`src/rtl/ex_stage.sv`:
```
// Execute stage: stage register, combinational ALU with forwarding outputs, and an optional
// iterative HI/LO divider built only when EX_DIV_EN is defined.
module ex_stage (
    input  logic        clk,
    input  logic        rst,
    input  logic        stall_i,
    input  logic [7:0]  aluop_i,
    input  logic [2:0]  alusel_i,
    input  logic [31:0] reg1_i,
    input  logic [31:0] reg2_i,
    input  logic [4:0]  wd_i,
    input  logic        wreg_i,
    output logic [4:0]  wd_o,
    output logic        wreg_o,
    output logic [31:0] wdata_o,
    output logic        stallreq_o,
    output logic [31:0] hi_o,
    output logic [31:0] lo_o
);

    localparam logic [7:0] OpOr   = 8'h25;
    localparam logic [7:0] OpAnd  = 8'h24;
    localparam logic [7:0] OpXor  = 8'h26;
    localparam logic [7:0] OpNor  = 8'h27;
    localparam logic [7:0] OpSll  = 8'h7C;
    localparam logic [7:0] OpSrl  = 8'h02;
    localparam logic [7:0] OpSra  = 8'h03;
    localparam logic [7:0] OpAddu = 8'h21;
    localparam logic [7:0] OpSubu = 8'h23;
    localparam logic [7:0] OpSlt  = 8'h2A;
    localparam logic [7:0] OpSltu = 8'h2B;
    localparam logic [7:0] OpMfhi = 8'h10;
    localparam logic [7:0] OpMflo = 8'h12;

    localparam logic [2:0] SelNop   = 3'd0;
    localparam logic [2:0] SelLogic = 3'd1;
    localparam logic [2:0] SelShift = 3'd2;
    localparam logic [2:0] SelMove  = 3'd3;
    localparam logic [2:0] SelArith = 3'd4;

    logic [7:0]  aluop_q;
    logic [2:0]  alusel_q;
    logic [31:0] reg1_q, reg2_q;
    logic [4:0]  wd_q;
    logic        wreg_q;

    always_ff @(posedge clk) begin
        if (rst) begin
            aluop_q  <= 8'h00;
            alusel_q <= SelNop;
            reg1_q   <= '0;
            reg2_q   <= '0;
            wd_q     <= '0;
            wreg_q   <= 1'b0;
        end else if (!stall_i) begin
            aluop_q  <= aluop_i;
            alusel_q <= alusel_i;
            reg1_q   <= reg1_i;
            reg2_q   <= reg2_i;
            wd_q     <= wd_i;
            wreg_q   <= wreg_i;
        end
    end

`ifdef EX_DIV_EN
    localparam logic [7:0] OpDiv  = 8'h1A;
    localparam logic [7:0] OpDivu = 8'h1B;

    typedef enum logic [1:0] {StIdle, StBusy, StDone} div_state_e;

    div_state_e  state_q, state_d;
    logic [4:0]  cnt_q, cnt_d;
    logic [31:0] rem_q, rem_d, quo_q, quo_d, dvs_q, dvs_d;
    logic        qneg_q, qneg_d, rneg_q, rneg_d;
    logic [31:0] hi_q, hi_d, lo_q, lo_d;

    logic        is_div, is_signed, ge;
    logic [32:0] shifted;
    logic [31:0] diff, mag1, mag2;

    always_comb begin
        is_div     = (aluop_q == OpDiv) || (aluop_q == OpDivu);
        is_signed  = (aluop_q == OpDiv);
        mag1       = (is_signed && reg1_q[31]) ? -reg1_q : reg1_q;
        mag2       = (is_signed && reg2_q[31]) ? -reg2_q : reg2_q;
        // Restoring step: shift next dividend bit into the partial remainder and try to subtract.
        shifted    = {rem_q, quo_q[31]};
        ge         = shifted >= {1'b0, dvs_q};
        diff       = shifted[31:0] - dvs_q;

        state_d    = state_q;
        cnt_d      = cnt_q;
        rem_d      = rem_q;
        quo_d      = quo_q;
        dvs_d      = dvs_q;
        qneg_d     = qneg_q;
        rneg_d     = rneg_q;
        hi_d       = hi_q;
        lo_d       = lo_q;
        stallreq_o = 1'b0;

        case (state_q)
            StIdle: begin
                if (is_div) begin
                    stallreq_o = 1'b1;
                    if (reg2_q == '0) begin
                        // Divide-by-zero result is staged so DONE writes it like any other.
                        state_d = StDone;
                        rem_d   = reg1_q;
                        quo_d   = '1;
                        qneg_d  = 1'b0;
                        rneg_d  = 1'b0;
                    end else begin
                        state_d = StBusy;
                        cnt_d   = '0;
                        rem_d   = '0;
                        quo_d   = mag1;
                        dvs_d   = mag2;
                        qneg_d  = is_signed && (reg1_q[31] ^ reg2_q[31]);
                        rneg_d  = is_signed && reg1_q[31];
                    end
                end
            end
            StBusy: begin
                stallreq_o = is_div;
                rem_d      = ge ? diff : shifted[31:0];
                quo_d      = {quo_q[30:0], ge};
                cnt_d      = cnt_q + 5'd1;
                if (cnt_q == 5'd31) state_d = StDone;
            end
            StDone: begin
                state_d = StIdle;
                hi_d    = rneg_q ? -rem_q : rem_q;
                lo_d    = qneg_q ? -quo_q : quo_q;
            end
            default: state_d = StIdle;
        endcase
    end

    always_ff @(posedge clk) begin
        if (rst) begin
            state_q <= StIdle;
            cnt_q   <= '0;
            rem_q   <= '0;
            quo_q   <= '0;
            dvs_q   <= '0;
            qneg_q  <= 1'b0;
            rneg_q  <= 1'b0;
            hi_q    <= '0;
            lo_q    <= '0;
        end else begin
            state_q <= state_d;
            cnt_q   <= cnt_d;
            rem_q   <= rem_d;
            quo_q   <= quo_d;
            dvs_q   <= dvs_d;
            qneg_q  <= qneg_d;
            rneg_q  <= rneg_d;
            hi_q    <= hi_d;
            lo_q    <= lo_d;
        end
    end

    assign hi_o = hi_q;
    assign lo_o = lo_q;
`else
    assign stallreq_o = 1'b0;
    assign hi_o       = '0;
    assign lo_o       = '0;
`endif

    always_comb begin
        wdata_o = '0;
        case (alusel_q)
            SelNop: wdata_o = '0;
            SelLogic: begin
                case (aluop_q)
                    OpOr:    wdata_o = reg1_q | reg2_q;
                    OpAnd:   wdata_o = reg1_q & reg2_q;
                    OpXor:   wdata_o = reg1_q ^ reg2_q;
                    OpNor:   wdata_o = ~(reg1_q | reg2_q);
                    default: wdata_o = '0;
                endcase
            end
            SelShift: begin
                case (aluop_q)
                    OpSll:   wdata_o = reg2_q << reg1_q[4:0];
                    OpSrl:   wdata_o = reg2_q >> reg1_q[4:0];
                    OpSra:   wdata_o = $unsigned($signed(reg2_q) >>> reg1_q[4:0]);
                    default: wdata_o = '0;
                endcase
            end
            SelMove: begin
                case (aluop_q)
                    OpMfhi:  wdata_o = hi_o;
                    OpMflo:  wdata_o = lo_o;
                    default: wdata_o = '0;
                endcase
            end
            SelArith: begin
                case (aluop_q)
                    OpAddu:  wdata_o = reg1_q + reg2_q;
                    OpSubu:  wdata_o = reg1_q - reg2_q;
                    OpSlt:   wdata_o = {31'b0, $signed(reg1_q) < $signed(reg2_q)};
                    OpSltu:  wdata_o = {31'b0, reg1_q < reg2_q};
                    default: wdata_o = '0;
                endcase
            end
            default: wdata_o = '0;
        endcase
    end

    assign wd_o   = wd_q;
    assign wreg_o = wreg_q;

endmodule

```
`config.mk`:
```
export PLATFORM = asap7
export DESIGN_NAME = ex_stage
export DESIGN_NICKNAME = d
export VERILOG_FILES = /design/src/rtl/ex_stage.sv
export SDC_FILE = /design/constraint.sdc
export NUM_CORES = 1
export LEC_CHECK = 0
export ABC_AREA = 1
export CAP_MARGIN = 20
export CELL_PAD_IN_SITES_DETAIL_PLACEMENT = 0
export CELL_PAD_IN_SITES_GLOBAL_PLACEMENT = 1
export CORE_ASPECT_RATIO = 1.2
export CORE_MARGIN = 2
export CORE_UTILIZATION = 40
export CORNER = BC
export CTS_CLUSTER_DIAMETER = 15
export CTS_CLUSTER_SIZE = 16
export DETAILED_ROUTE_END_ITERATION = 7
export DONT_BUFFER_PORTS = 1
export PLACE_DENSITY_LB_ADDON = 0.1
export SYNTH_ARGS = -nofsm -noshare
export SYNTH_HDL_FRONTEND = slang
export SYNTH_SLANG_ARGS = --single-unit
```
`constraint.sdc`:
```
# times in ps, capacitances in fF
create_clock -name clk -period 335 [get_ports clk]
set_clock_uncertainty 15 [all_clocks]
set_input_delay 67 -clock clk [delete_from_list [all_inputs] [get_ports clk]]
set_output_delay 67 -clock clk [all_outputs]
set_load 1 [all_outputs]
```
`asap7_excerpts/config.mk`:
```
# Some lines of asap7/config.mk
# A value set with ?= is a default, which the design's own settings replace.
export DONT_USE_CELLS          = *x1p*_ASAP7* *xp*_ASAP7*
export DONT_USE_CELLS          += SDF* ICG*
export IO_PLACER_H             ?= M4
export IO_PLACER_V             ?= M5
export PLACE_DENSITY ?= 0.60
export MIN_ROUTING_LAYER       ?= M2
export MIN_CLK_ROUTING_LAYER   ?= M4
export MAX_ROUTING_LAYER       ?= M7
```
`asap7_excerpts/tech.lef`:
```
# Some lines of asap7/lef/asap7_tech_1x_201209.lef
LAYER M2
  TYPE ROUTING ;
  DIRECTION HORIZONTAL ;
  WIDTH 0.018 ;
  PITCH 0.045 0.036 ;
END M2
LAYER M3
  TYPE ROUTING ;
  DIRECTION VERTICAL ;
  PITCH 0.036 ;
  WIDTH 0.018 ;
END M3
LAYER M4
  TYPE ROUTING ;
  DIRECTION HORIZONTAL ;
  PITCH 0.048 ;
  WIDTH 0.024 ;
END M4
LAYER M5
  TYPE ROUTING ;
  DIRECTION VERTICAL ;
  PITCH 0.048 ;
  WIDTH 0.024 ;
END M5
LAYER M6
  TYPE ROUTING ;
  DIRECTION HORIZONTAL ;
  PITCH 0.064 ;
  WIDTH 0.032 ;
END M6
LAYER M7
  TYPE ROUTING ;
  DIRECTION VERTICAL ;
  PITCH 0.064 ;
  WIDTH 0.032 ;
  TYPE ROUTING ;
  DIRECTION VERTICAL ;
END M7
# Some lines of asap7/lef/asap7sc7p5t_28_R_1x_220121a.lef
SITE asap7sc7p5t
  CLASS CORE ;
  SIZE 0.054 BY 0.270 ;
END asap7sc7p5t
```
`asap7_excerpts/setRC.tcl`:
```
# Some lines of asap7/setRC.tcl
# kohm/um and fF/um, for estimates until the routed wires are extracted.
set_layer_rc -layer M2 -resistance 4.62311E-02 -capacitance 1.84542E-01
set_layer_rc -layer M3 -resistance 3.63251E-02 -capacitance 1.53955E-01
set_layer_rc -layer M4 -resistance 2.03083E-02 -capacitance 1.89434E-01
set_layer_rc -layer M5 -resistance 1.93005E-02 -capacitance 1.71593E-01
set_layer_rc -layer M6 -resistance 1.18619E-02 -capacitance 1.76146E-01
set_layer_rc -layer M7 -resistance 1.25311E-02 -capacitance 1.47030E-01
set_wire_rc -signal -resistance 3.23151E-02 -capacitance 1.73323E-01
set_wire_rc -clock -resistance 5.13971E-02 -capacitance 1.44549E-01
```
`asap7_excerpts/cells.lib`:
```
/* An excerpt, not the whole library; the values are those that the flow read. Cells: for some kinds
   of gate, the type with the most instances after synthesis of run 1. Some cells of the worst setup
   path after layout of run 1 are included. Some of that path's arcs have their delay table, in
   full. The other tables are samples, cut to their first index points. Units and nominal
   conditions, the same in each file, are given once. Other cells, attributes and tables are
   omitted. */
/* asap7/lib/NLDM/asap7sc7p5t_AO_RVT_FF_nldm_211120.lib.gz */
library (asap7sc7p5t_AO_RVT_FF_nldm_211120) {
  delay_model : table_lookup;
  capacitive_load_unit (1,ff);
  leakage_power_unit : "1pW";
  time_unit : "1ps";
  voltage_unit : "1V";
  input_threshold_pct_fall : 50;
  input_threshold_pct_rise : 50;
  nom_temperature : 0;
  nom_voltage : 0.77;
  output_threshold_pct_fall : 50;
  output_threshold_pct_rise : 50;
  slew_lower_threshold_pct_fall : 10;
  slew_lower_threshold_pct_rise : 10;
  slew_upper_threshold_pct_fall : 90;
  slew_upper_threshold_pct_rise : 90;
  operating_conditions (PVT_0P77V_0C) {
    process : 1;
    temperature : 0;
    voltage : 0.77;
  }
  power_lut_template (power_template_7x7_x1) {
    variable_1 : input_transition_time;
    variable_2 : total_output_net_capacitance;
  }
  cell (AOI21x1_ASAP7_75t_R) {
    area : 0.11664;
    leakage_power () {
      value : 80.7926;
    }
    pin (Y) {
      direction : output;
      function : "(!A1 * !B) + (!A2 * !B)";
      internal_power () {
        related_pin : "B";
        when : "(!A1 * !A2)";
        rise_power (power_template_7x7_x1) {
          index_1 ("5, 10, 20");
          index_2 ("0.36, 0.72");
          values ( \
            "0.3248, 0.329582", \
            "0.319334, 0.321987", \
            "0.323579, 0.324528" \
          );
        }
      }
    }
    pin (A1) {
      direction : input;
      capacitance : 1.23979;
      rise_capacitance : 1.22328;
      fall_capacitance : 1.23979;
    }
    pin (A2) {
      direction : input;
      capacitance : 1.08977;
      rise_capacitance : 1.08884;
      fall_capacitance : 1.08977;
    }
    pin (B) {
      direction : input;
      capacitance : 1.24162;
      rise_capacitance : 1.24162;
      fall_capacitance : 1.23913;
    }
  }
}
/* asap7/lib/NLDM/asap7sc7p5t_INVBUF_RVT_FF_nldm_220122.lib.gz */
library (asap7sc7p5t_INVBUF_RVT_FF_nldm_211120) {
  lu_table_template (delay_template_7x7_x1) {
    variable_1 : input_net_transition;
    variable_2 : total_output_net_capacitance;
  }
  cell (BUFx3_ASAP7_75t_R) {
    area : 0.08748;
    pin (Y) {
      direction : output;
      function : "A";
      timing () {
        related_pin : "A";
        timing_sense : positive_unate;
        timing_type : combinational;
        cell_rise (delay_template_7x7_x1) {
          index_1 ("5, 10, 20, 40, 80, 160, 320");
          index_2 ("1.44, 2.88, 5.76, 11.52, 23.04, 46.08, 92.16");
          values ( \
            "11.5991, 13.2707, 16.1685, 21.4832, 31.7658, 52.1587, 92.8633", \
            "13.1278, 14.7776, 17.6644, 22.9715, 33.2555, 53.6453, 94.3518", \
            "15.8255, 17.495, 20.3944, 25.6585, 35.9459, 56.3511, 97.0527", \
            "19.397, 21.1285, 24.0605, 29.4169, 39.6587, 60.0748, 100.767", \
            "24.01, 25.8579, 28.8689, 34.2457, 44.549, 64.9698, 105.804", \
            "29.7434, 31.8028, 35.0564, 40.4207, 50.6544, 71.1613, 111.883", \
            "36.184, 38.5544, 42.1955, 48.0169, 58.3653, 78.6883, 119.356" \
          );
        }
      }
    }
    pin (A) {
      direction : input;
      capacitance : 0.693513;
      rise_capacitance : 0.693366;
      fall_capacitance : 0.693513;
    }
  }
  cell (INVx1_ASAP7_75t_R) {
    area : 0.04374;
    leakage_power () {
      value : 32.6162;
    }
    pin (Y) {
      direction : output;
      function : "!A";
    }
    pin (A) {
      direction : input;
      capacitance : 0.683716;
      rise_capacitance : 0.683678;
      fall_capacitance : 0.683716;
    }
  }
}
/* asap7/lib/NLDM/asap7sc7p5t_OA_RVT_FF_nldm_211120.lib.gz */
library (asap7sc7p5t_OA_RVT_FF_nldm_211120) {
  lu_table_template (delay_template_7x7_x1) {
    variable_1 : input_net_transition;
    variable_2 : total_output_net_capacitance;
  }
  cell (OAI21x1_ASAP7_75t_R) {
    area : 0.11664;
    leakage_power () {
      value : 91.5746;
    }
    pin (Y) {
      direction : output;
      function : "(!A1 * !A2) + (!B)";
      timing () {
        related_pin : "A1";
        timing_sense : negative_unate;
        timing_type : combinational;
        cell_fall (delay_template_7x7_x1) {
          index_1 ("5, 10, 20, 40, 80, 160, 320");
          index_2 ("0.72, 1.44, 2.88, 5.76, 11.52, 23.04, 46.08");
          values ( \
            "5.76011, 7.29546, 10.2493, 16.0363, 27.5401, 50.4655, 96.3125", \
            "6.50992, 8.20331, 11.2231, 17.0461, 28.5725, 51.5101, 97.3531", \
            "7.56468, 9.48916, 12.9308, 18.9553, 30.5535, 53.5439, 99.3023", \
            "8.97011, 11.4134, 15.4485, 22.4005, 34.5899, 57.5673, 103.347", \
            "10.5055, 13.7112, 18.9404, 27.3377, 41.3182, 65.6091, 111.536", \
            "11.6569, 15.9235, 22.8045, 33.9155, 51.1717, 79.2584, 127.177", \
            "11.543, 17.2271, 26.591, 41.3114, 63.7565, 98.2684, 155.139" \
          );
        }
      }
    }
    pin (A1) {
      direction : input;
      capacitance : 1.23921;
      rise_capacitance : 1.23921;
      fall_capacitance : 1.22492;
    }
    pin (A2) {
      direction : input;
      capacitance : 1.07892;
      rise_capacitance : 1.07761;
      fall_capacitance : 1.07892;
    }
    pin (B) {
      direction : input;
      capacitance : 1.37889;
      rise_capacitance : 1.37827;
      fall_capacitance : 1.37889;
    }
  }
}
/* asap7/lib/NLDM/asap7sc7p5t_SIMPLE_RVT_FF_nldm_211120.lib.gz */
library (asap7sc7p5t_SIMPLE_RVT_FF_nldm_250407) {
  power_lut_template (power_template_7x7) {
    variable_1 : input_transition_time;
    variable_2 : total_output_net_capacitance;
  }
  cell (NAND2x1_ASAP7_75t_R) {
    area : 0.08748;
    cell_leakage_power : 73.0228;
    leakage_power () {
      value : 73.0228;
    }
    pin (Y) {
      direction : output;
      function : "(!A) + (!B)";
      internal_power () {
        related_pin : "B";
        rise_power (power_template_7x7) {
          index_1 ("5, 10");
          index_2 ("0.72, 1.44, 2.88");
          values ( \
            "0.258992, 0.283162, 0.305277", \
            "0.236216, 0.257186, 0.281577" \
          );
        }
      }
    }
    pin (A) {
      direction : input;
      capacitance : 1.07898;
      rise_capacitance : 1.07898;
      fall_capacitance : 1.04531;
    }
    pin (B) {
      direction : input;
      capacitance : 1.08055;
      rise_capacitance : 1.07894;
      fall_capacitance : 1.08055;
    }
  }
  cell (NOR2x1_ASAP7_75t_R) {
    area : 0.08748;
    cell_leakage_power : 45.8729;
    leakage_power () {
      value : 45.8729;
    }
    pin (Y) {
      direction : output;
      function : "(!A * !B)";
    }
    pin (A) {
      direction : input;
      capacitance : 1.08944;
      rise_capacitance : 1.05275;
      fall_capacitance : 1.08944;
    }
    pin (B) {
      direction : input;
      capacitance : 1.10419;
      rise_capacitance : 1.10419;
      fall_capacitance : 1.10223;
    }
  }
}
```
The excerpt's cells in the synthesized netlist of run 1 --
Cells by type:
- NAND2x1 | number 384, area of all instances 33.592 sq um
- NOR2x1 | number 247, area of all instances 21.608 sq um
- AOI21x1 | number 245, area of all instances 28.577 sq um
- INVx1 | number 230, area of all instances 10.060 sq um
- OAI21x1 | number 207, area of all instances 24.144 sq um
- BUFx3 | number 34, area of all instances 2.974 sq um
- other types (40) | number 979, area of all instances 118.360 sq um
- total | number 2326, area of all instances 239.316 sq um

Worst setup path after layout of run 1, arc by arc --
With extracted wires. A load is pins plus wire; the timer also models wire resistance, so a delay can differ from the table's value at that load.
Start of the path: kind reg-to-output, launch clock arrival 44.6 ps
Arc by arc:
- DFFHQNx2 | pins CLK -> QN, transitions rise -> rise, input wire delay 0.0 ps, input slew 12.4 ps, fanout 2, load capacitance 4.06 fF, cell delay 47.8 ps, output arrival 92.4 ps
- BUFx12f | pins A -> Y, transitions rise -> rise, input wire delay 0.3 ps, input slew 24.4 ps, fanout 9, load capacitance 23.18 fF, cell delay 20.3 ps, output arrival 113.0 ps
- NOR2x2 | pins B -> Y, transitions rise -> fall, input wire delay 0.6 ps, input slew 18.6 ps, fanout 2, load capacitance 4.28 fF, cell delay 12.7 ps, output arrival 126.3 ps
- FAx1 | pins A -> CON, transitions fall -> rise, input wire delay 1.0 ps, input slew 16.8 ps, fanout 2, load capacitance 2.49 fF, cell delay 26.3 ps, output arrival 153.6 ps
- NOR2x1 | pins A -> Y, transitions rise -> fall, input wire delay 0.3 ps, input slew 43.4 ps, fanout 1, load capacitance 1.35 fF, cell delay 16.9 ps, output arrival 170.8 ps
- OAI21x1 | pins A1 -> Y, transitions fall -> rise, input wire delay 0.1 ps, input slew 18.4 ps, fanout 2, load capacitance 3.58 fF, cell delay 18.9 ps, output arrival 189.8 ps
- BUFx3 | pins A -> Y, transitions rise -> rise, input wire delay 0.9 ps, input slew 28.3 ps, fanout 3, load capacitance 3.22 fF, cell delay 19.3 ps, output arrival 210.0 ps
- OAI21x1 | pins A1 -> Y, transitions rise -> fall, input wire delay 0.2 ps, input slew 10.4 ps, fanout 2, load capacitance 2.18 fF, cell delay 9.7 ps, output arrival 220.0 ps
- AOI21x1 | pins A1 -> Y, transitions fall -> rise, input wire delay 0.2 ps, input slew 17.3 ps, fanout 2, load capacitance 3.41 fF, cell delay 16.5 ps, output arrival 236.7 ps
- OAI21x1 | pins A1 -> Y, transitions rise -> fall, input wire delay 1.0 ps, input slew 26.5 ps, fanout 2, load capacitance 2.27 fF, cell delay 12.1 ps, output arrival 249.8 ps
- AND2x2 | pins B -> Y, transitions fall -> fall, input wire delay 0.3 ps, input slew 16.6 ps, fanout 1, load capacitance 1.21 fF, cell delay 17.3 ps, output arrival 267.4 ps
- NOR2x1 | pins A -> Y, transitions fall -> rise, input wire delay 0.1 ps, input slew 6.7 ps, fanout 1, load capacitance 1.43 fF, cell delay 9.1 ps, output arrival 276.7 ps
- OAI21x1 | pins A2 -> Y, transitions rise -> fall, input wire delay 0.2 ps, input slew 13.8 ps, fanout 1, load capacitance 3.57 fF, cell delay 13.3 ps, output arrival 290.1 ps
- NAND2x2 | pins A -> Y, transitions fall -> rise, input wire delay 0.9 ps, input slew 29.2 ps, fanout 1, load capacitance 2.28 fF, cell delay 15.6 ps, output arrival 306.6 ps
At the end point: arrival 307.4 ps, data required time 253.0 ps, setup slack -54.4 ps

==> reports/metrics.cfg, run 1 <==
[critical_path]
crit_type=reg2out
path_buf_inv=2
required_ps=253
crit_top_cell=OAI21x1
crit_fanout=9
path_delay_family=simple AND/OR/NAND/NOR gates
start_kind=flip-flop
worstReg2RegEnd=reg2_q[17]
rr_startpoint=reg2_q[17]
cp-end-kind=output port
worstPathCellList=BUFx12f, NOR2x2, FAx1, NOR2x1, OAI21x1, BUFx3, OAI21x1, AOI21x1, OAI21x1, AND2x2, NOR2x1, OAI21x1, NAND2x2
r2r_slack_ps=192
slowest_delay_ps=48
reg2reg_depth=4
cp.arrival_ps=307
cpMaxStageDelayCell=DFFHQNx2

[min_path]
holdPathStages=1
holdPathEnd=reg1_q[17]
hold_start=reg1_i[17]
hold_path.class=in2reg

[routing]
drt-total-wl_um=8810
drt_iter0_markers=367
avgRoutedWirePerCell_um=3.14
routed-via-count=21373
ant_nets=0
viasPerCell=7.61
drc_errors=0
dr.pass1.iters=4

[timing]
finalCritPeriodShare_pct=116
tns_ps=-1360
final_hold_viol_count=0
finalCriticalPeriod_ps=389
clock.fmax_ghz=2.57
setup_viol=32
worstMarginPinSlew_ps=177
rsz0062_at_grt=yes
layout_setup_ws_ps=-54.4
finalMaxSlewViolations=0
relSlewSlack_pct=44.7

[floorplan]
core-area_um2=589
die_h_um=30.8
fp.dieW_um=26.3
initial_core_util_pct=40.7
fp-row-count=98
dieArea_um2=811
io_pins=187

[final_layout]
fill_cells=3449
final_cell_mix=NAND2x1 (362), BUFx3 (346), AOI21x1 (245)
fin_area_um2=278
diodes=0
nets=2694
final_common_cell=NAND2x1
area_growth_pct=16.0
drive_above_1_share_pct=37.2

[status]
failed_checks=negative setup slack
outcome=finished with violations

[grt]
grt_pass1_wl_um=12200
grt_pass1_vias=18688
grt_max_degree=163
overflow=0
track_usage_pct=12.6

[yosys]
synth_top_cell_area_share_pct=14.0
synth_top_cell_by_area=NAND2x1
ys_seq_area_share_pct=9.87
syn_avg_cell_area_um2=0.103
synthFlopType=DFFHQNx1
yosysUniqueCellTypes=46
synth_cells=2326
async_reset_ff_share_pct=0
synth-seq-cells=81
yosys_warnings=1
syn_area_um2=239
synth_area_leaders=NAND2x1 (14%), AOI21x1 (12%), OAI21x1 (10%)

[clock_network]
cts.clk_slew.worst_paths_ps=18
cts_hold_buffers=0
clockBufferDepth=2
htreeDepth=3
clock_latency_ps=45
cts_sinks=81
root_buffer=BUFx8
cts_tree=done
cts_buffers=9

[placement]
place_congestion=0.697
dpl.hpwl_um=7580
dpl-instance-area_um2=262
port_buffers=0

[flow_run]
max-cap-violations=0

[power_and_ir_drop]
p_leak_uw=0.204
peakVddDrop_mv=2.71
power_density_nw_per_um2=7520

-- how the worst max path moves through the flow --
stage | to | startpoint | depth (start not counted)
floorplan | wdata_o[28] | reg1_q[1] | 16
detailed placement | wdata_o[31] | reg2_q[18] | 13
finish | wdata_o[24] | reg1_q[0] | 13
global route | wdata_o[18] | reg1_q[0] | 14
CTS | wdata_o[31] | reg2_q[25] | 16
global placement | wdata_o[31] | reg2_q[18] | 13
-- where the power goes --
group,internal (uW),leakage (uW),switching (uW)
combinational,547,0.187,750
sequential,392,0.0140,38.4
clock,200,0.00246,161
total,1140,0.204,950
-- synth_stat cells, types with 6 or more instances --
cell / count
NAND2x1: 384
BUFx4f: 13
BUFx3: 34
DFFHQNx1: 81
AOI21x1: 245
INVx3: 6
NAND3x1: 26
OAI21x1: 207
XOR2x2: 25
OA22x2: 11
BUFx2: 142
OA21x2: 73
NOR2x2: 25
INVx1: 230
OR2x2: 20
INVx2: 21
AOI22x1: 32
XNOR2x2: 17
AO21x1: 153
OA211x2: 82
NOR2x1: 247
NAND2x2: 26
AND3x1: 26
MAJx2: 14
AND2x2: 106
BUFx6f: 23
OR3x1: 6
-- registers in the layout (all words and copies together) (netlist names) --
register	flops
reg1_q	32
reg2_q	32
wreg_o	1
alusel_q	3
wd_o	5
aluop_q	8
-- timing repair --
item	in CTS	in global routing
cloned	0	4
pin swaps	60	94
setup buffers	38	42
resized for setup	70	73
setup endpoints to repair	32	32
-- metrics by stage --
| step | power, uW | setup WS (ps) | utilization (%) | hold slack [ps] | std cells |
|---|---|---|---|---|---|
| 6_report | 2090 | -54.4 | 47.2 | 11.8 | 2808 |
| 4_1_cts | 2040 | -53.2 | 46.0 | 7.43 | 2766 |
| 3_3_place_gp | 1640 | -7.28 | 44.4 | 40.0 | 2712 |
| 3_5_place_dp | 1640 | -6.88 | 44.4 | 40.3 | 2712 |
| 2_1_floorplan | 1390 | -6.09 | - | 39.2 | 2390 |
| 5_1_grt | 2150 | -67.2 | 47.2 | 6.73 | 2808 |
-- cell families after synthesis --
kind of cell	after synthesis	share of synthesized area [%]
xor+xnor	43	2.89
fa+ha+maj	17	1.02
buf+inv	477	13.0
flops	81	9.87
compound gates	824	38.6
simple gates	883	34.6
other cells	1	0.0183
-- routing by layer --
metal  up-vias  routed length [um]  track usage [%]  share of wire, %
M1        8063                   -                -                 -
M7           -                   0                0                 0
M4         193                 819             3.64               9.3
M5           0                 345             3.34               3.9
M2       11893                3150             26.7                36
M6           0                   0                0                 0
M3        1224                4500             27.2                51
-- area by class of cell --
type                       count  area [um^2]  share of cell area, %
multi-input combinational   1767          188                   67.6
timing repair buffer         420         41.8                   15.1
sequential                    81         24.0                   8.65
inverter                     263         12.6                   4.54
tap                          196         5.72                   2.06
tie                           65         2.84                   1.02
clock buffer                  13         2.43                  0.877
clock inverter                 3        0.539                  0.194
(Power assumes the default switching activity.)
==> run 2: changes to the inputs <==
Settings changed: CORE_UTILIZATION 40 to 45, TNS_END_PERCENT set to 1.
==> reports/metrics.cfg, run 2 (synthesis gave the netlist of run 1 again) <==
[status]
outcome=finished with violations
failed_checks=negative setup slack

[grt]
overflow=0  ; unchanged
grt_pass1_wl_um=11800  ; -2.9%
track_usage_pct=13.5  ; +0.89 points
grt_max_degree=163  ; unchanged
grt_pass1_vias=18840  ; +0.81%

[routing]
ant_nets=0  ; unchanged
drt-total-wl_um=8400  ; -4.6%
viasPerCell=7.66  ; +0.59%
drc_errors=0  ; unchanged
routed-via-count=20895  ; -2.2%
dr.pass1.iters=5  ; +1
drt_iter0_markers=393  ; +7.1%
avgRoutedWirePerCell_um=3.08  ; -1.9%

[clock_network]
cts_hold_buffers=0  ; unchanged
cts.clk_slew.worst_paths_ps=18  ; about the same
clockBufferDepth=2  ; unchanged
cts_tree=done
clock_latency_ps=48  ; +3 ps
htreeDepth=3  ; unchanged
cts_sinks=81  ; unchanged
root_buffer=BUFx8
cts_buffers=9  ; unchanged

[power_and_ir_drop]
power.internal_uw=1090  ; -4.6%
seqPwrFrac_pct=21.3  ; +0.7 points
swShare_pct=46.1  ; +0.62 points
p_switching_uw=929  ; -2.2%
p_leak_uw=0.190  ; -6.7%
power_density_nw_per_um2=7570  ; +0.58%
peakVddDrop_mv=2.72  ; +0.24%
comb_power_share_pct=60.6  ; -1.5 points
pwr-share-clk_pct=18.2  ; +0.9 points

[timing]
final_hold_viol_count=0  ; unchanged
finalCritPeriodShare_pct=122  ; +5.4 points
rsz0062_at_grt=yes
worstMarginPinSlew_ps=217  ; +39.8 ps
finalMaxSlewViolations=0  ; unchanged
finalCriticalPeriod_ps=408  ; +18.2 ps
layout_setup_ws_ps=-72.6  ; -18.2 ps
clock.fmax_ghz=2.45  ; -4.5%
setup_viol=32  ; unchanged
relSlewSlack_pct=32.3  ; -12 points

[min_path]
hold_path.class=in2reg

[floorplan]
initial_core_util_pct=46.0  ; +5.3 points
dieArea_um2=733  ; -9.6%
fp.dieW_um=25.1  ; -4.9%
die_h_um=29.3  ; -5.0%
fp-row-count=92  ; -6.1%
io_pins=187  ; unchanged
core-area_um2=520  ; -12%

[final_layout]
diodes=0  ; unchanged
final_common_cell=NAND2x1
nets=2627  ; -2.5%
area_growth_pct=11.3
final_cell_mix=NAND2x1 (381), BUFx3 (309), AOI21x1 (245)
regArea_um2=23.8  ; -0.79%
drive_above_1_share_pct=32.7  ; -4.4 points
fill_cells=3160  ; -8.4%
fin_cells=2729  ; -2.8%
fin_util_pct=51.2  ; +4.0 points
multi_input_area_um2=185  ; -1.3%
fin_area_um2=266  ; -4.0%
top_regs=reg1_q x32, reg2_q x32, aluop_q x8

[placement]
port_buffers=0  ; unchanged
numPlacedInstances=2710  ; -0.074%
dpl.hpwl_um=7350  ; -3.0%
dpl-instance-area_um2=262  ; about the same
place_congestion=0.661  ; -5.1%

[critical_path]
crit_type=reg2out
cp.arrival_ps=326  ; +18 ps
required_ps=253  ; about the same
start_kind=flip-flop
crit_fanout=58  ; +49
cp-end-kind=output port

[flow_run]
max-cap-violations=0  ; unchanged

## run 2: changes by cell type in the layout (fill, tap and decap cells not counted), sizes merged
| cell | before | now |
|---|---|---|
| BUF | 433 | 365 |
| CKINVDC | 1 | 2 |
## run 2: final timing paths
kind / from / end / slack (ps) / depth (start not counted)
worst max register to register: reg1_q[3] / reg1_q[3] / 160 / 4
worst max-delay path: reg1_q[2] / wdata_o[17] / -73 / 10
worst min-delay path: reg1_i[17] / reg1_q[17] / 9 / 1
worst min register to register: wd_o[2] / wd_o[2] / 41 / 2
## run 2: worst max-delay path, cell delays in order, from the launching register on
cell and delay, ps:
DFFHQNx2 48, INVx2 14, BUFx10 22, AOI21x1 40, INVx1 16, AO21x1 20
AOI21x1 10, NOR2x1 16, NAND2x1 14, AOI21x1 12, NAND2x1 15
## run 2: what timing repair did
item	CTS	global route
setup buffers	1	2
resized for setup	19	18
setup endpoints to repair	32	32
pin swaps	11	16
## run 2: layout make-up
cell class / count / share of cell area [%]
clock inverter: 4 / 0.328
timing repair buffer: 353 / 12.6
clock buffer: 12 / 0.870
sequential: 81 / 8.94
tie: 65 / 1.07
multi-input combinational: 1767 / 69.5
inverter: 263 / 4.66
tap: 184 / 2.01
## run 2: routing by layer
metal / track usage [%] / wire, um / vias to the layer above
M1: - / - / 7930
M2: 28.8 / 2960 / 11591
M3: 28.7 / 4220 / 1187
M4: 3.64 / 818 / 183
M5: 3.98 / 395 / 4
M6: 0 / 4 / 0
M7: 0 / 0 / -
## run 2: per-stage QoR
step / hold WS (ps) / setup WS [ps] / total power, uW / setup TNS [ps]
6_report: 9.04 / -72.6 / 2020 / -1804
5_1_grt: 4.30 / -75.1 / 2070 / -2004
4_1_cts: 7.97 / -63.2 / 2000 / -1658
3_5_place_dp: 40.3 / -11.3 / 1640 / -61.3
3_3_place_gp: 40.2 / -10.6 / 1630 / -50.6
2_1_floorplan: 39.2 / -6.09 / 1390 / -18.2
## run 2: power groups by stage
stage	Sequential, uW	Clock [uW]	Combinational (uW)
6_report	429	367	1220
5_1_grt	430	380	1260
4_1_cts	428	368	1200
3_5_place_dp	439	0	1200
3_3_place_gp	438	0	1190
2_1_floorplan	422	0	963
==> run 3: changes to the inputs <==
Settings changed: PLACE_DENSITY set to 0.86, PLACE_DENSITY_LB_ADDON 0.1 to not set, SETUP_SLACK_MARGIN set to 5.0.
==> reports/metrics.cfg, run 3 (synthesis gave the netlist of run 1 again) <==
[routing]
drt-total-wl_um=7880  ; -6.2%
wl_m2_um=2460  ; -17%
avgRoutedWirePerCell_um=2.94  ; -4.6%
drt_iter0_markers=433  ; +10%
dr.pass1.iters=4  ; -1
viasPerCell=7.88  ; +2.9%
routed-wl-m4_um=1110  ; +36%
ant_nets=0  ; unchanged
routed-via-count=21140  ; +1.2%
route.m3.wl_um=3850  ; -8.7%
drc_errors=0  ; unchanged

[floorplan]
io_pins=187  ; unchanged
fp.dieW_um=25.1  ; unchanged
core-area_um2=520  ; unchanged
dieArea_um2=733  ; unchanged
fp-row-count=92  ; unchanged
initial_core_util_pct=46.0  ; unchanged
die_h_um=29.3  ; unchanged

[grt]
overflow=0  ; unchanged
grt_max_degree=163  ; unchanged
grt_pass1_wl_um=11100  ; -5.9%
track_usage_pct=12.5  ; -1.0 points
grt_pass1_vias=18619  ; -1.2%

[critical_path]
crit_fanout=58  ; unchanged
required_ps=253  ; about the same
cpMaxStageDelayCell=DFFHQNx2
path_buf_inv=2  ; -1
crit_type=reg2out
cp-end-kind=output port
start_kind=flip-flop
cp.arrival_ps=315  ; -11 ps
crit_top_cell=NAND2x1
path_delay_family=simple AND/OR/NAND/NOR gates
r2r_slack_ps=174  ; +14 ps
worstPathCellList=INVx2, BUFx6f, NAND2x1, OAI21x1, OR2x2, AOI21x1, NOR2x1, NAND2x1, AOI21x1, NAND2x1
slowest_delay_ps=46  ; about the same

[final_layout]
nets=2582  ; -1.7%
fill_cells=2716  ; -14%
area_growth_pct=9.93
fin_cells=2684  ; -1.6%
top_regs=reg1_q x32, reg2_q x32, aluop_q x8
fin_util_pct=50.5  ; -0.65 points
diodes=0  ; unchanged
final_cell_mix=NAND2x1 (376), BUFx3 (270), AOI21x1 (245)
drive_above_1_share_pct=32.0  ; -0.69 points
final_common_cell=NAND2x1

[clock_network]
cts_buffers=9  ; unchanged
clock_latency_ps=44  ; -4 ps
root_buffer=BUFx8
htreeDepth=3  ; unchanged
cts.clk_slew.worst_paths_ps=15  ; -3 ps
clockBufferDepth=2  ; unchanged
cts_tree=done
cts_sinks=81  ; unchanged

[placement]
numPlacedInstances=2648  ; -2.3%
dp_slack_ps=-7.32  ; +3.95 ps
place_congestion=0.674  ; +2.0%
dpl.hpwl_um=6930  ; -5.6%
port_buffers=0  ; unchanged

[min_path]
hold_path.class=in2reg

[power_and_ir_drop]
p_leak_uw=0.188  ; -1.5%
power_uw=2000  ; -0.83%
power_density_nw_per_um2=7600  ; +0.44%
peakVddDrop_mv=3.58  ; +31%

[timing]
finalCritPeriodShare_pct=118  ; -3.2 points
worstMarginPinSlew_ps=205  ; -11.9 ps
tns_ps=-1665  ; +138 ps
clock.fmax_ghz=2.52  ; +2.7%
finalCriticalPeriod_ps=397  ; -10.8 ps
relSlewSlack_pct=36.0  ; +3.7 points
final_hold_viol_count=0  ; unchanged
finalMaxSlewViolations=0  ; unchanged
rsz0062_at_grt=yes
setup_viol=32  ; unchanged
layout_setup_ws_ps=-61.8  ; +10.8 ps

[status]
outcome=finished with violations
failed_checks=negative setup slack

[flow_run]
max-cap-violations=0  ; unchanged

==> run 3: final cells by class <==
type	instances	area, um^2	share of cell area, %
Tap cell	184	5.37	2.04
Sequential cell	81	23.8	9.05
Tie cell	65	2.84	1.08
Inverter	263	12.4	4.71
Multi-Input combinational cell	1767	186	70.6
Clock inverter	4	0.452	0.172
Clock buffer	12	2.52	0.959
Timing Repair Buffer	308	30.0	11.4
==> run 3: routing by layer <==
layer  global-route usage [%]  share of wire (%)  up-vias
M6                          0              0.038        0
M3                       25.7                 49     1776
M4                       4.29                 14      243
M7                          0                  0        -
M2                       26.0                 31    11275
M1                          -                  -     7840
M5                       4.56                5.7        6
==> run 3: where the power goes <==
| group | total (uW) | internal [uW] | switching (uW) |
|---|---|---|---|
| Combinational | 1200 | 484 | 712 |
| Clock | 370 | 215 | 155 |
| Sequential | 434 | 391 | 42.7 |
| Total | 2000 | 1090 | 909 |
==> run 3: what timing repair did <==
action	CTS	global route
pin swaps	16	38
hold buffers	0	0
setup buffers	3	16
gates cloned	0	2
setup endpoints to repair	32	32
gates resized for setup	19	22
==> run 3: per-stage QoR <==
stage | hold WS, ps | cell area, um^2
finish | 14.8 | 263
global route | 12.3 | 263
CTS | 10.0 | 260
detailed placement | 40.3 | 256
global placement | 40.2 | 256
floorplan | 39.2 | 243
==> run 3: path summary, 6_finish.rpt <==
path,startpoint,endpoint,depth (start not counted)
worst max-delay path,reg1_q[2],wdata_o[18],10
worst min-delay path,aluop_i[0],aluop_q[0],1
worst max register to register,reg1_q[2],reg1_q[2],4
worst min register to register,wd_o[1],wd_o[1],2
